<file path="src/rtl/cpu_run_ctrl.sv">
// Run controller: loads a program image into memory, releases the CPU until halt or timeout,
// then streams all 32 register-file entries out on a valid/ready port.
module cpu_run_ctrl #(
  parameter int unsigned MAX_WORDS = 1024,
  parameter int unsigned TIMEOUT   = 100000,
  parameter logic [31:0] BASE_ADDR = 32'h0
) (
  input  logic        clk,
  input  logic        rst,
  input  logic        ld_valid,
  output logic        ld_ready,
  input  logic [31:0] ld_data,
  input  logic        ld_last,
  output logic        mem_we,
  output logic [31:0] mem_addr,
  output logic [31:0] mem_wdata,
  output logic        cpu_hold,
  input  logic        halt,
  output logic [4:0]  rf_raddr,
  input  logic [31:0] rf_rdata,
  output logic        dump_valid,
  input  logic        dump_ready,
  output logic [31:0] dump_data,
  output logic        dump_last,
  output logic [31:0] cycles,
  output logic        timeout,
  output logic        done
);

  localparam int unsigned WcntW = $clog2(MAX_WORDS + 1);
  localparam logic [WcntW-1:0] MaxWords = WcntW'(MAX_WORDS);

  typedef enum logic [1:0] {StLoad, StRun, StDump, StDone} state_e;

  state_e           state_q, state_d;
  logic [WcntW-1:0] wcnt_q, wcnt_d;
  logic [31:0]      cycles_q, cycles_d;
  logic [4:0]       idx_q, idx_d;
  logic             timeout_q, timeout_d;

  logic             ld_hs, dump_hs;
  logic [WcntW-1:0] wcnt_inc;
  logic [31:0]      cycles_inc;
  logic [31:0]      wcnt_word;

  assign ld_hs      = ld_valid & ld_ready;
  assign dump_hs    = dump_valid & dump_ready;
  assign wcnt_inc   = wcnt_q + WcntW'(1);
  assign cycles_inc = cycles_q + 32'd1;
  assign wcnt_word  = 32'(wcnt_q);

  always_ff @(posedge clk) begin
    if (rst) begin
      state_q   <= StLoad;
      wcnt_q    <= '0;
      cycles_q  <= '0;
      idx_q     <= '0;
      timeout_q <= 1'b0;
    end else begin
      state_q   <= state_d;
      wcnt_q    <= wcnt_d;
      cycles_q  <= cycles_d;
      idx_q     <= idx_d;
      timeout_q <= timeout_d;
    end
  end

  always_comb begin
    state_d   = state_q;
    wcnt_d    = wcnt_q;
    cycles_d  = cycles_q;
    idx_d     = idx_q;
    timeout_d = timeout_q;
    case (state_q)
      StLoad: begin
        if (ld_hs) begin
          wcnt_d = wcnt_inc;
          if (ld_last || (wcnt_inc == MaxWords)) state_d = StRun;
        end
      end
      StRun: begin
        // halt takes priority over the timeout boundary
        if (halt) begin
          timeout_d = 1'b0;
          state_d   = StDump;
        end else begin
          cycles_d = cycles_inc;
          if (cycles_inc == TIMEOUT) begin
            timeout_d = 1'b1;
            state_d   = StDump;
          end
        end
      end
      StDump: begin
        if (dump_hs) begin
          idx_d = idx_q + 5'd1;
          if (idx_q == 5'd31) state_d = StDone;
        end
      end
      StDone:  state_d = StDone;
      default: state_d = StLoad;
    endcase
  end

  always_comb begin
    ld_ready   = (state_q == StLoad) && !rst;
    mem_we     = ld_hs;
    mem_addr   = BASE_ADDR + (wcnt_word << 2);
    mem_wdata  = ld_data;
    cpu_hold   = rst || (state_q != StRun);
    rf_raddr   = idx_q;
    dump_valid = (state_q == StDump);
    dump_data  = rf_rdata;
    dump_last  = (state_q == StDump) && (idx_q == 5'd31);
    done       = (state_q == StDone);
  end

  assign cycles  = cycles_q;
  assign timeout = timeout_q;

endmodule

</file>
<file path="config.mk">
export PLATFORM = ihp-sg13g2
export DESIGN_NAME = cpu_run_ctrl
export DESIGN_NICKNAME = d
export VERILOG_FILES = /design/src/rtl/cpu_run_ctrl.sv
export SDC_FILE = /design/constraint.sdc
export NUM_CORES = 1
export LEC_CHECK = 0
export ABC_CLOCK_PERIOD_IN_PS = 1900
export BUFFER_PORTS_ARGS = -buffer_cell sg13g2_buf_2
export CORE_MARGIN = 24
export CORE_UTILIZATION = 46
export CTS_CLUSTER_SIZE = 8
export DETAILED_ROUTE_END_ITERATION = 7
export GPL_TIMING_DRIVEN = 0
export PLACE_DENSITY = 0.83
export REMOVE_ABC_BUFFERS = 1
export SETUP_SLACK_MARGIN = 0.3
export SYNTH_ARGS = -nofsm -noshare
export SYNTH_HDL_FRONTEND = slang
export SYNTH_SLANG_ARGS = --single-unit
</file>
<file path="constraint.sdc">
create_clock -name clk -period 1.9 [get_ports clk]
set_input_delay 0.095 -clock clk [delete_from_list [all_inputs] [get_ports clk]]
set_output_delay 0.095 -clock clk [all_outputs]
set_load 0.005 [all_outputs]
</file>
==> results.sh, run 1 <==
export IMPL_outcome="finished clean"
export IMPL_leakagePower_uw=0.347
export IMPL_required_ns=2.03
export IMPL_final_common_cell="buf_2"
export IMPL_synth_seq_area_share=0.446
export IMPL_worstSetupStartpointType="register"
export IMPL_crit_chain="nand4_1, buf_4, nor4_2, nand4_1, buf_2, a221oi_1, o21ai_1, or4_1, and4_1"
export IMPL_grt_max_degree=9
export IMPL_clk_pin_slew_worst_paths_ns=0.05
export IMPL_finalCritPeriodShare=0.819
export IMPL_use_metal4=0.00545
export IMPL_clock_path_buffers=2
export IMPL_grt_antenna_before_repair=0
export IMPL_drt_wl_total_um=16400
export IMPL_cts_buffers_inserted=9
export IMPL_route_vias_total=2705
export IMPL_grt_util_metal2=0.161
export IMPL_grt_busiest_layer="Metal2"
export IMPL_critPathKind="reg -> reg"
export IMPL_vias_per_cell=5.77
export IMPL_grt_ovfl_total=0
export IMPL_finClkSkew_ns=0.00973
export IMPL_area_growth_pct=14.9
export IMPL_clk_latency_ns=0.24
export IMPL_io_pin_count=210
export IMPL_port_buffer_count=60
export IMPL_p_seq_frac=0.743
export IMPL_synth_seq_cells=51
export IMPL_hold_ws_ns=0.120
export IMPL_drc=0
export IMPL_ir_drop_v=0.00257
export IMPL_syn_inst=385
export IMPL_diodes=0
export IMPL_start_util=0.480
export IMPL_num_tap_cells=0
export IMPL_hold_path_class="in -> reg"
export IMPL_nets=536
export IMPL_max_freq_mhz=643
export IMPL_die_w_um=158
export IMPL_grt_pass1_wl_um=22700
export IMPL_drt_initial_drc_count=132
export IMPL_syn_area_mm2=0.00561
export IMPL_hold_violations=0
export IMPL_n_fill_cell=687
export IMPL_first_pass_iters=4
export IMPL_synth_top_area_frac=0.446
export IMPL_max_stage_delay_ns=0.23
export IMPL_placed_area_mm2=0.00606
export IMPL_drive_gt1_frac=0.209
export IMPL_maxCapViolCount=0
export IMPL_grt_pass1_vias=2767
export IMPL_dp_hpwl_um=13000
export IMPL_die_h_um=158
export IMPL_metal3_usage=0.138
export IMPL_slew_headroom=0.851
export IMPL_clockPowerShare=0.219
export IMPL_netlist_cell_type_count=30
export IMPL_slew_violations=0
export IMPL_fin_area_mm2=0.00644
export IMPL_clock_sink_count=51
export IMPL_gp_congestion=0.513
export IMPL_cts_tree="done"
export IMPL_cpMaxStageDelayCell="or4_1"
export IMPL_synth_area_per_cell_um2=14.6
export IMPL_worstMarginPinSlew_ns=0.373
export IMPL_period_minus_slack_ns=1.56
export IMPL_dp_cells=435
export IMPL_ys_warn_count=1
export IMPL_powerDensity_mw_per_mm2=306
export IMPL_p_sw_frac=0.155
export IMPL_pre_cts_ws_ns=0.0841
export IMPL_switchingPower_uw=305
export IMPL_critPathCaptureType="register"
export IMPL_cp_max_fo=4
export IMPL_comb_power_share=0.038
export IMPL_grt_total_usage=0.0851
export IMPL_wl_per_cell_um=35.0
export IMPL_fp_dieArea_mm2=0.0251
export IMPL_final_cells=469
export IMPL_root_buffer="buf_4"
export IMPL_yosys_top_cells_area="dfrbpq_1, buf_1, nor2_1"
export IMPL_synth_top_area_cell="dfrbpq_1"
export IMPL_rsz0062_at_grt="yes"
export IMPL_critPathArrivalTime_ns=1.69
export IMPL_setup_tns_ns=0
export IMPL_cp_common_cell="nand4_1"
export IMPL_setup_ws_ns=0.344
export IMPL_fanout_violations=0
export IMPL_rows=28
export IMPL_htree_num_levels=3
export IMPL_core_mm2=0.0117
export IMPL_ant_nets=0
export IMPL_layout_common_cells="buf_2, nor2_1, tiehi, dfrbpq_1, xnor2_1"
export IMPL_setup_viol_count_final=0
export IMPL_internal_power_uw=1660
## metal layers
layer	vias to the layer above	wire length, µm	share of wire
Metal4	64	474	0.029
Metal5	-	1870	0.11
Metal1	1317	-	-
Metal3	111	7220	0.44
Metal2	1213	6860	0.42
## registers in the layout (all words and copies together), names as in the netlist
| signal | count |
|---|---|
| cycles | 32 |
| wcnt_q | 11 |
| state_q | 2 |
| rf_raddr | 5 |
| timeout | 1 |
## area by class of cell
cell class	instances	area, µm²	share of cell area
clock inverters	5	27.2	0.00423
flip-flops and latches	51	2510	0.390
tie cells	72	523	0.0811
clock buffers	9	131	0.0203
multi-input cells	233	2410	0.374
repair buffers	91	797	0.124
inverters	8	43.5	0.00676
## path summary, 6_finish.rpt
kind / startpoint / end / slack (ns) / depth (start not counted)
max: cycles[14] / state_q[0] / 0.34 / 9
min: dump_ready / rf_raddr[0] / 0.12 / 4
max reg2reg: cycles[14] / state_q[0] / 0.34 / 9
min reg2reg: timeout / timeout / 0.29 / 2
## power groups by stage
stage / Combinational (µW) / Clock (µW) / Sequential, µW
after floorplan: 35.4 / 0 / 1480
after CTS: 69.1 / 449 / 1460
after global routing: 86.9 / 492 / 1460
after global placement: 62.4 / 0 / 1480
after detailed placement: 68.9 / 0 / 1480
final: 75.5 / 431 / 1460
## synth_stat cells
master and instances:
nor4_2 1, nor2b_2 2, a21oi_1 7, or2_1 6, tiehi 1, nor3_1 6, inv_1 8, tielo 1
dfrbpq_1 51, mux2_1 1, xnor2_1 27, or4_1 1, nand2b_1 5, nor4_1 8, or3_1 1, nand3_1 15
a221oi_1 2, o21ai_1 4, xor2_1 22, and2_1 5, or2_2 1, and3_1 6, or4_2 2, buf_8 1
nand2_1 25, nor2b_1 3, nor2_1 63, nand4_1 16, buf_1 90, and4_1 4
## timing repair
item / CTS / global route
setup buffers: 6 / 14
pin swaps: 4 / 13
hold buffers: 0 / 0
resized for setup: 1 / 17
setup endpoints to repair: 6 / 21
cloned: 0 / 0
## cells by family after synthesis
family | count (synthesis) | synth area share
DFF | 51 | 0.446
xor gates and xnor gates | 49 | 0.127
and+or+nand+nor | 170 | 0.270
muxes | 1 | 0.00324
buffers and inverters | 99 | 0.128
AOI/OAI and AO/OA | 13 | 0.0230
other | 2 | 0.00259
## worst max-delay path, delay by kind of cell (launching register included)
kind / cells / cell delay [ns]
buffers and inverters: 2 / 0.24
AO/OA/AOI/OAI: 2 / 0.21
flip-flops: 1 / 0.21
AND/OR/NAND/NOR: 5 / 0.78
## per-stage QoR
stage	total power, µW	util
6_report	1970	0.551
5_1_grt	2040	0.551
4_1_cts	1980	0.538
3_5_place_dp	1550	0.519
3_3_place_gp	1550	0.512
2_1_floorplan	1520	-
Note: power is estimated with default switching activity, not from simulation.
==> inputs of run 2 (changes only) <==
--- a/config.mk
+++ b/config.mk
@@ -5,14 +5,14 @@
 export SDC_FILE = /design/constraint.sdc
 export NUM_CORES = 1
 export LEC_CHECK = 0
-export ABC_CLOCK_PERIOD_IN_PS = 1900
+export ABC_CLOCK_PERIOD_IN_PS = 1300
 export BUFFER_PORTS_ARGS = -buffer_cell sg13g2_buf_2
 export CORE_MARGIN = 24
-export CORE_UTILIZATION = 46
+export CORE_UTILIZATION = 41
 export CTS_CLUSTER_SIZE = 8
 export DETAILED_ROUTE_END_ITERATION = 7
 export GPL_TIMING_DRIVEN = 0
-export PLACE_DENSITY = 0.83
+export PLACE_DENSITY = 0.78
 export REMOVE_ABC_BUFFERS = 1
 export SETUP_SLACK_MARGIN = 0.3
 export SYNTH_ARGS = -nofsm -noshare
==> constraint.sdc (replaced) <==
create_clock -name clk -period 1.3 [get_ports clk]
set_input_delay 0.065 -clock clk [delete_from_list [all_inputs] [get_ports clk]]
set_output_delay 0.065 -clock clk [all_outputs]
set_load 0.005 [all_outputs]
==> run 2 against run 1 <==
Against the previous run: the run now ends with setup timing unresolved; power grew 48%; final area up 11%; global-route usage down 0.17 points; core utilization down 1.2 points; die area grew 8.4%; sequential power grew 47%; combinational power increased by 95%; non-clock buffer count rose by 61; routed wire length grew 6.0%; worst hold slack worse by 0.044 ns; final cell count increased by 13%.
==> results.sh, run 2 (synthesized netlist as in run 1, its figures left out) <==
export IMPL_wl_per_cell_um=32.8
export IMPL_setup_ws_ns=-0.156
export IMPL_slew_headroom=0.922
export IMPL_utilization=0.539
export IMPL_io_pin_count=210
export IMPL_grt_ovfl_total=0
export IMPL_area_growth_pct=27.1
export IMPL_drt_initial_drc_count=162
export IMPL_clock_sink_count=51
export IMPL_largest_reg_flops=32
export IMPL_grt_antenna_before_repair=0
export IMPL_p_sw_frac=0.153
export IMPL_max_freq_mhz=687
export IMPL_grt_pass1_vias=2939
export IMPL_root_buffer="buf_4"
export IMPL_clk_latency_ns=0.23
export IMPL_min_from="rst"
export IMPL_setup_viol_count_final=15
export IMPL_required_ns=1.40
export IMPL_core_mm2=0.0132
export IMPL_clockPowerShare=0.213
export IMPL_route_vias_total=2866
export IMPL_slew_violations=0
export IMPL_drt_wl_total_um=17400
export IMPL_die_h_um=165
export IMPL_multi_input_area_mm2=0.00251
export IMPL_finClkSkew_ns=0.00415
export IMPL_fp_dieArea_mm2=0.0272
export IMPL_cp_max_fo=4
export IMPL_critPathKind="reg -> reg"
export IMPL_num_tap_cells=0
export IMPL_drc=0
export IMPL_htree_num_levels=3
export IMPL_maxCapViolCount=0
export IMPL_n_fill_cell=758
export IMPL_clk_pin_slew_worst_paths_ns=0.05
export IMPL_comb_power_share=0.051
export IMPL_wl_metal2_um=7650
export IMPL_vias_per_cell=5.41
export IMPL_drive_gt1_frac=0.296
export IMPL_port_buffer_count=60
export IMPL_nets=597
export IMPL_ir_drop_v=0.00544
export IMPL_dp_hpwl_um=13000
export IMPL_hold_buffers=0
export IMPL_critPathArrivalTime_ns=1.55
export IMPL_fanout_violations=0
export IMPL_rows=30
export IMPL_hold_path_class="in -> reg"
export IMPL_metal3_length_um=7220
export IMPL_maxUsedRoutingLayer="Metal5"
export IMPL_rsz0062_at_grt="yes"
export IMPL_finalCritPeriodShare=1.12
export IMPL_cp_startpoint="cycles[7]"
export IMPL_internal_power_uw=2460
export IMPL_first_pass_iters=4
export IMPL_grt_max_degree=9
export IMPL_wl_metal4_um=485
export IMPL_switchingPower_uw=446
export IMPL_die_w_um=165
export IMPL_worstSetupStartpointType="register"
export IMPL_outcome="finished, violations left"
export IMPL_diodes=0
export IMPL_start_util=0.424
export IMPL_grt_pass1_wl_um=23600
export IMPL_seqCellArea_mm2=0.00254
export IMPL_worstMarginPinSlew_ns=0.194
export IMPL_hold_violations=0
export IMPL_power_uw=2910
export IMPL_violations="setup timing"
export IMPL_layout_common_cells="buf_2, buf_1, tiehi, nor2_1"
export IMPL_gp_congestion=0.505
export IMPL_grt_total_usage=0.0835
export IMPL_period_minus_slack_ns=1.46
export IMPL_clock_path_buffers=2
export IMPL_p_seq_frac=0.736
export IMPL_cts_buffers_inserted=9
export IMPL_leakagePower_uw=0.413
export IMPL_critPathCaptureType="register"
export IMPL_powerDensity_mw_per_mm2=408
export IMPL_cts_tree="done"
export IMPL_ant_nets=0
export IMPL_final_common_cell="buf_2"
export IMPL_hold_ws_ns=0.0752
export IMPL_r2r_start="cycles[7]"
## run 2: layout make-up
type | instances | share of cell area
inverters | 8 | 0.00637
multi-input cells | 233 | 0.352
clock inverters | 5 | 0.00382
tie cells | 72 | 0.0733
clock buffers | 9 | 0.0183
repair buffers | 152 | 0.190
flip-flops and latches | 51 | 0.357
## run 2: per-layer routing
metal   track usage  up-vias
Metal1            -     1436
Metal2        0.162     1266
Metal3        0.130      104
Metal4      0.00371       60
Metal5       0.0376        -
## run 2: what timing repair did
| action | in CTS | in global routing |
|---|---|---|
| pin swaps | 38 | 19 |
| resized for setup | 62 | 21 |
| endpoints found under the setup margin | 46 | 47 |
| setup buffers | 61 | 21 |
## run 2: metrics by stage
| stage | instances | instance area, µm² | TNS, ns | setup WS, ns |
|---|---|---|---|---|
| floorplan | 364 | 5440 | -0.360 | -0.112 |
| global placement | 424 | 5980 | -6.47 | -0.415 |
| detailed placement | 434 | 6050 | -8.43 | -0.528 |
| CTS | 509 | 6890 | -0.850 | -0.140 |
| global route | 530 | 7130 | -2.80 | -0.299 |
| finish | 530 | 7130 | -1.01 | -0.156 |
## run 2: worst max-delay path, cell delays in order (launching register included)
cell      delay [ns]
dfrbpq_2        0.21
nand4_1         0.13
buf_4           0.11
nor2_2          0.10
nand4_1         0.15
buf_2           0.13
a221oi_1        0.11
o21ai_1         0.12
or3_1           0.16
o21ai_1         0.10
## run 2: power groups by stage
stage,Combinational (µW),Sequential (µW),Clock (µW)
2_1_floorplan,51.7,2170,0
3_3_place_gp,92.5,2170,0
3_5_place_dp,99.8,2170,0
4_1_cts,133,2140,652
5_1_grt,164,2140,720
6_report,147,2140,619
## run 2: worst paths after layout
kind	end	slack (ns)	cells after the start
worst min register to register	timeout	0.30	2
worst min-delay path	wcnt_q[6]	0.08	3
worst max-delay path	timeout	-0.16	9
worst max register to register	timeout	-0.16	9
==> inputs of run 3 (changes only) <==
--- a/config.mk
+++ b/config.mk
@@ -12,9 +12,9 @@
 export CTS_CLUSTER_SIZE = 8
 export DETAILED_ROUTE_END_ITERATION = 7
 export GPL_TIMING_DRIVEN = 0
-export PLACE_DENSITY = 0.78
+export PLACE_DENSITY_LB_ADDON = 0.25
 export REMOVE_ABC_BUFFERS = 1
-export SETUP_SLACK_MARGIN = 0.3
 export SYNTH_ARGS = -nofsm -noshare
 export SYNTH_HDL_FRONTEND = slang
 export SYNTH_SLANG_ARGS = --single-unit
+export TNS_END_PERCENT = 5
==> run 3 against run 2 <==
Against the previous run: non-clock buffer count decreased by 60; global-route usage fell by 0.20 points; largest cell class unchanged; sequential power hardly changed; critical path depth shrank 1; highest routed layer unchanged; core utilization decreased by 4.4 points; largest power group unchanged; critical path type unchanged; worst hold slack improved by 0.0022 ns; first-iteration DRC count is 17% lower; the flow still finishes with violations (setup timing); clock skew is 0.0047 ns higher.
==> results.sh, run 3 (synthesized netlist as in run 1, its figures left out) <==
export IMPL_outcome="finished, violations left"
export IMPL_violations="setup timing"
export IMPL_grt_pass1_vias=2764
export IMPL_clock_sink_count=51
export IMPL_period_minus_slack_ns=1.45
export IMPL_fanout_violations=0
export IMPL_pre_cts_ws_ns=-0.592
export IMPL_fp_dieArea_mm2=0.0272
export IMPL_setup_ws_ns=-0.155
export IMPL_num_tap_cells=0
export IMPL_drt_initial_drc_count=134
export IMPL_powerDensity_mw_per_mm2=442
export IMPL_cts_buffers_inserted=9
export IMPL_slew_headroom=0.908
export IMPL_multi_input_area_mm2=0.00247
export IMPL_vias_per_cell=5.61
export IMPL_finalCritPeriodShare=1.12
export IMPL_rsz0062_at_grt="yes"
export IMPL_power_uw=2890
export IMPL_critPathKind="reg -> reg"
export IMPL_grt_ovfl_total=0
export IMPL_dp_hpwl_um=13100
export IMPL_root_buffer="buf_4"
export IMPL_layout_common_cells="buf_2, nor2_1, tiehi, dfrbpq_1, xnor2_1"
export IMPL_port_buffer_count=60
export IMPL_utilization=0.494
export IMPL_worstMarginPinSlew_ns=0.230
export IMPL_clk_latency_ns=0.24
export IMPL_required_ns=1.40
export IMPL_gp_congestion=0.503
export IMPL_drc=0
export IMPL_critPathArrivalTime_ns=1.56
export IMPL_worstSetupStartpointType="register"
export IMPL_drt_wl_total_um=16600
export IMPL_grt_pass1_wl_um=23000
export IMPL_die_h_um=165
export IMPL_grt_max_degree=9
export IMPL_hold_violations=0
export IMPL_diodes=0
export IMPL_largest_reg_flops=32
export IMPL_route_vias_total=2636
export IMPL_max_freq_mhz=687
export IMPL_critPathCaptureType="register"
export IMPL_nets=537
export IMPL_wl_per_cell_um=35.2
export IMPL_core_mm2=0.0132
export IMPL_ant_nets=0
export IMPL_ir_drop_v=0.0109
export IMPL_seqCellArea_mm2=0.00253
export IMPL_finClkSkew_ns=0.00880
export IMPL_start_util=0.424
export IMPL_drive_gt1_frac=0.266
export IMPL_grt_total_usage=0.0815
export IMPL_cts_tree="done"
export IMPL_die_w_um=165
export IMPL_grt_antenna_before_repair=0
export IMPL_cp_max_fo=3
export IMPL_setup_viol_count_final=13
export IMPL_first_pass_iters=6
export IMPL_clk_pin_slew_worst_paths_ns=0.05
export IMPL_rows=30
export IMPL_setup_tns_ns=-0.922
export IMPL_fin_area_mm2=0.00654
export IMPL_htree_num_levels=3
export IMPL_hold_path_class="in -> reg"
export IMPL_maxCapViolCount=0
export IMPL_io_pin_count=210
export IMPL_n_fill_cell=783
export IMPL_hold_buffers=0
export IMPL_clock_path_buffers=2
export IMPL_slew_violations=0
export IMPL_leakagePower_uw=0.442
export IMPL_placed_area_mm2=0.00605
export IMPL_final_common_cell="buf_2"
export IMPL_area_growth_pct=16.6
## run 3: cell count changes in the layout (fill, tap and decap cells not counted), sizes merged
| cell | previous run | this run |
|---|---|---|
| buf | 161 | 101 |
## run 3: layout make-up
cell class              instances  area share
clock buffers                   9      0.0200
clock inverters                 5     0.00416
inverters                       8     0.00666
multi-input cells             233       0.378
flip-flops and latches         51       0.387
tie cells                      72      0.0799
repair buffers                 92       0.125
## run 3: path summary, 6_finish.rpt
check        startpoint         to  slack, ns  depth (start not counted)
max          cycles[12]    timeout      -0.15                          8
min                 rst  wcnt_q[6]       0.08                          3
max reg2reg  cycles[12]    timeout      -0.15                          8
min reg2reg     timeout    timeout       0.30                          2
## run 3: metal layers
| layer | wire length (µm) | global-route usage |
|---|---|---|
| Metal2 | 6960 | 0.155 |
| Metal3 | 7690 | 0.136 |
| Metal4 | 356 | 0.00439 |
| Metal5 | 1550 | 0.0286 |
## run 3: where the power goes
| group | total [µW] | internal [µW] | switching, µW |
|---|---|---|---|
| logic | 114 | 39.3 | 74.2 |
| clock network | 632 | 267 | 364 |
| registers | 2140 | 2130 | 10.2 |
## run 3: repair_timing
item / CTS / global route
pin swaps: 22 / 8
setup buffers: 22 / 0
endpoints found under the setup margin: 39 / 26
gates resized for setup: 43 / 7
gates cloned: 0 / 0
## run 3: worst max-delay path, cell delays in order (launching register included)
cell      delay [ns]
dfrbpq_2        0.19
nand4_1         0.11
buf_2           0.10
nor4_2          0.19
nand4_1         0.20
mux2_1          0.19
o21ai_1         0.08
or3_1           0.17
o21ai_1         0.09
## run 3: metrics by stage
step | instances | hold WS, ns
finish | 470 | 0.0774
global route | 470 | 0.0623
CTS | 470 | 0.0703
detailed placement | 434 | 0.130
global placement | 424 | 0.130
floorplan | 364 | 0.121
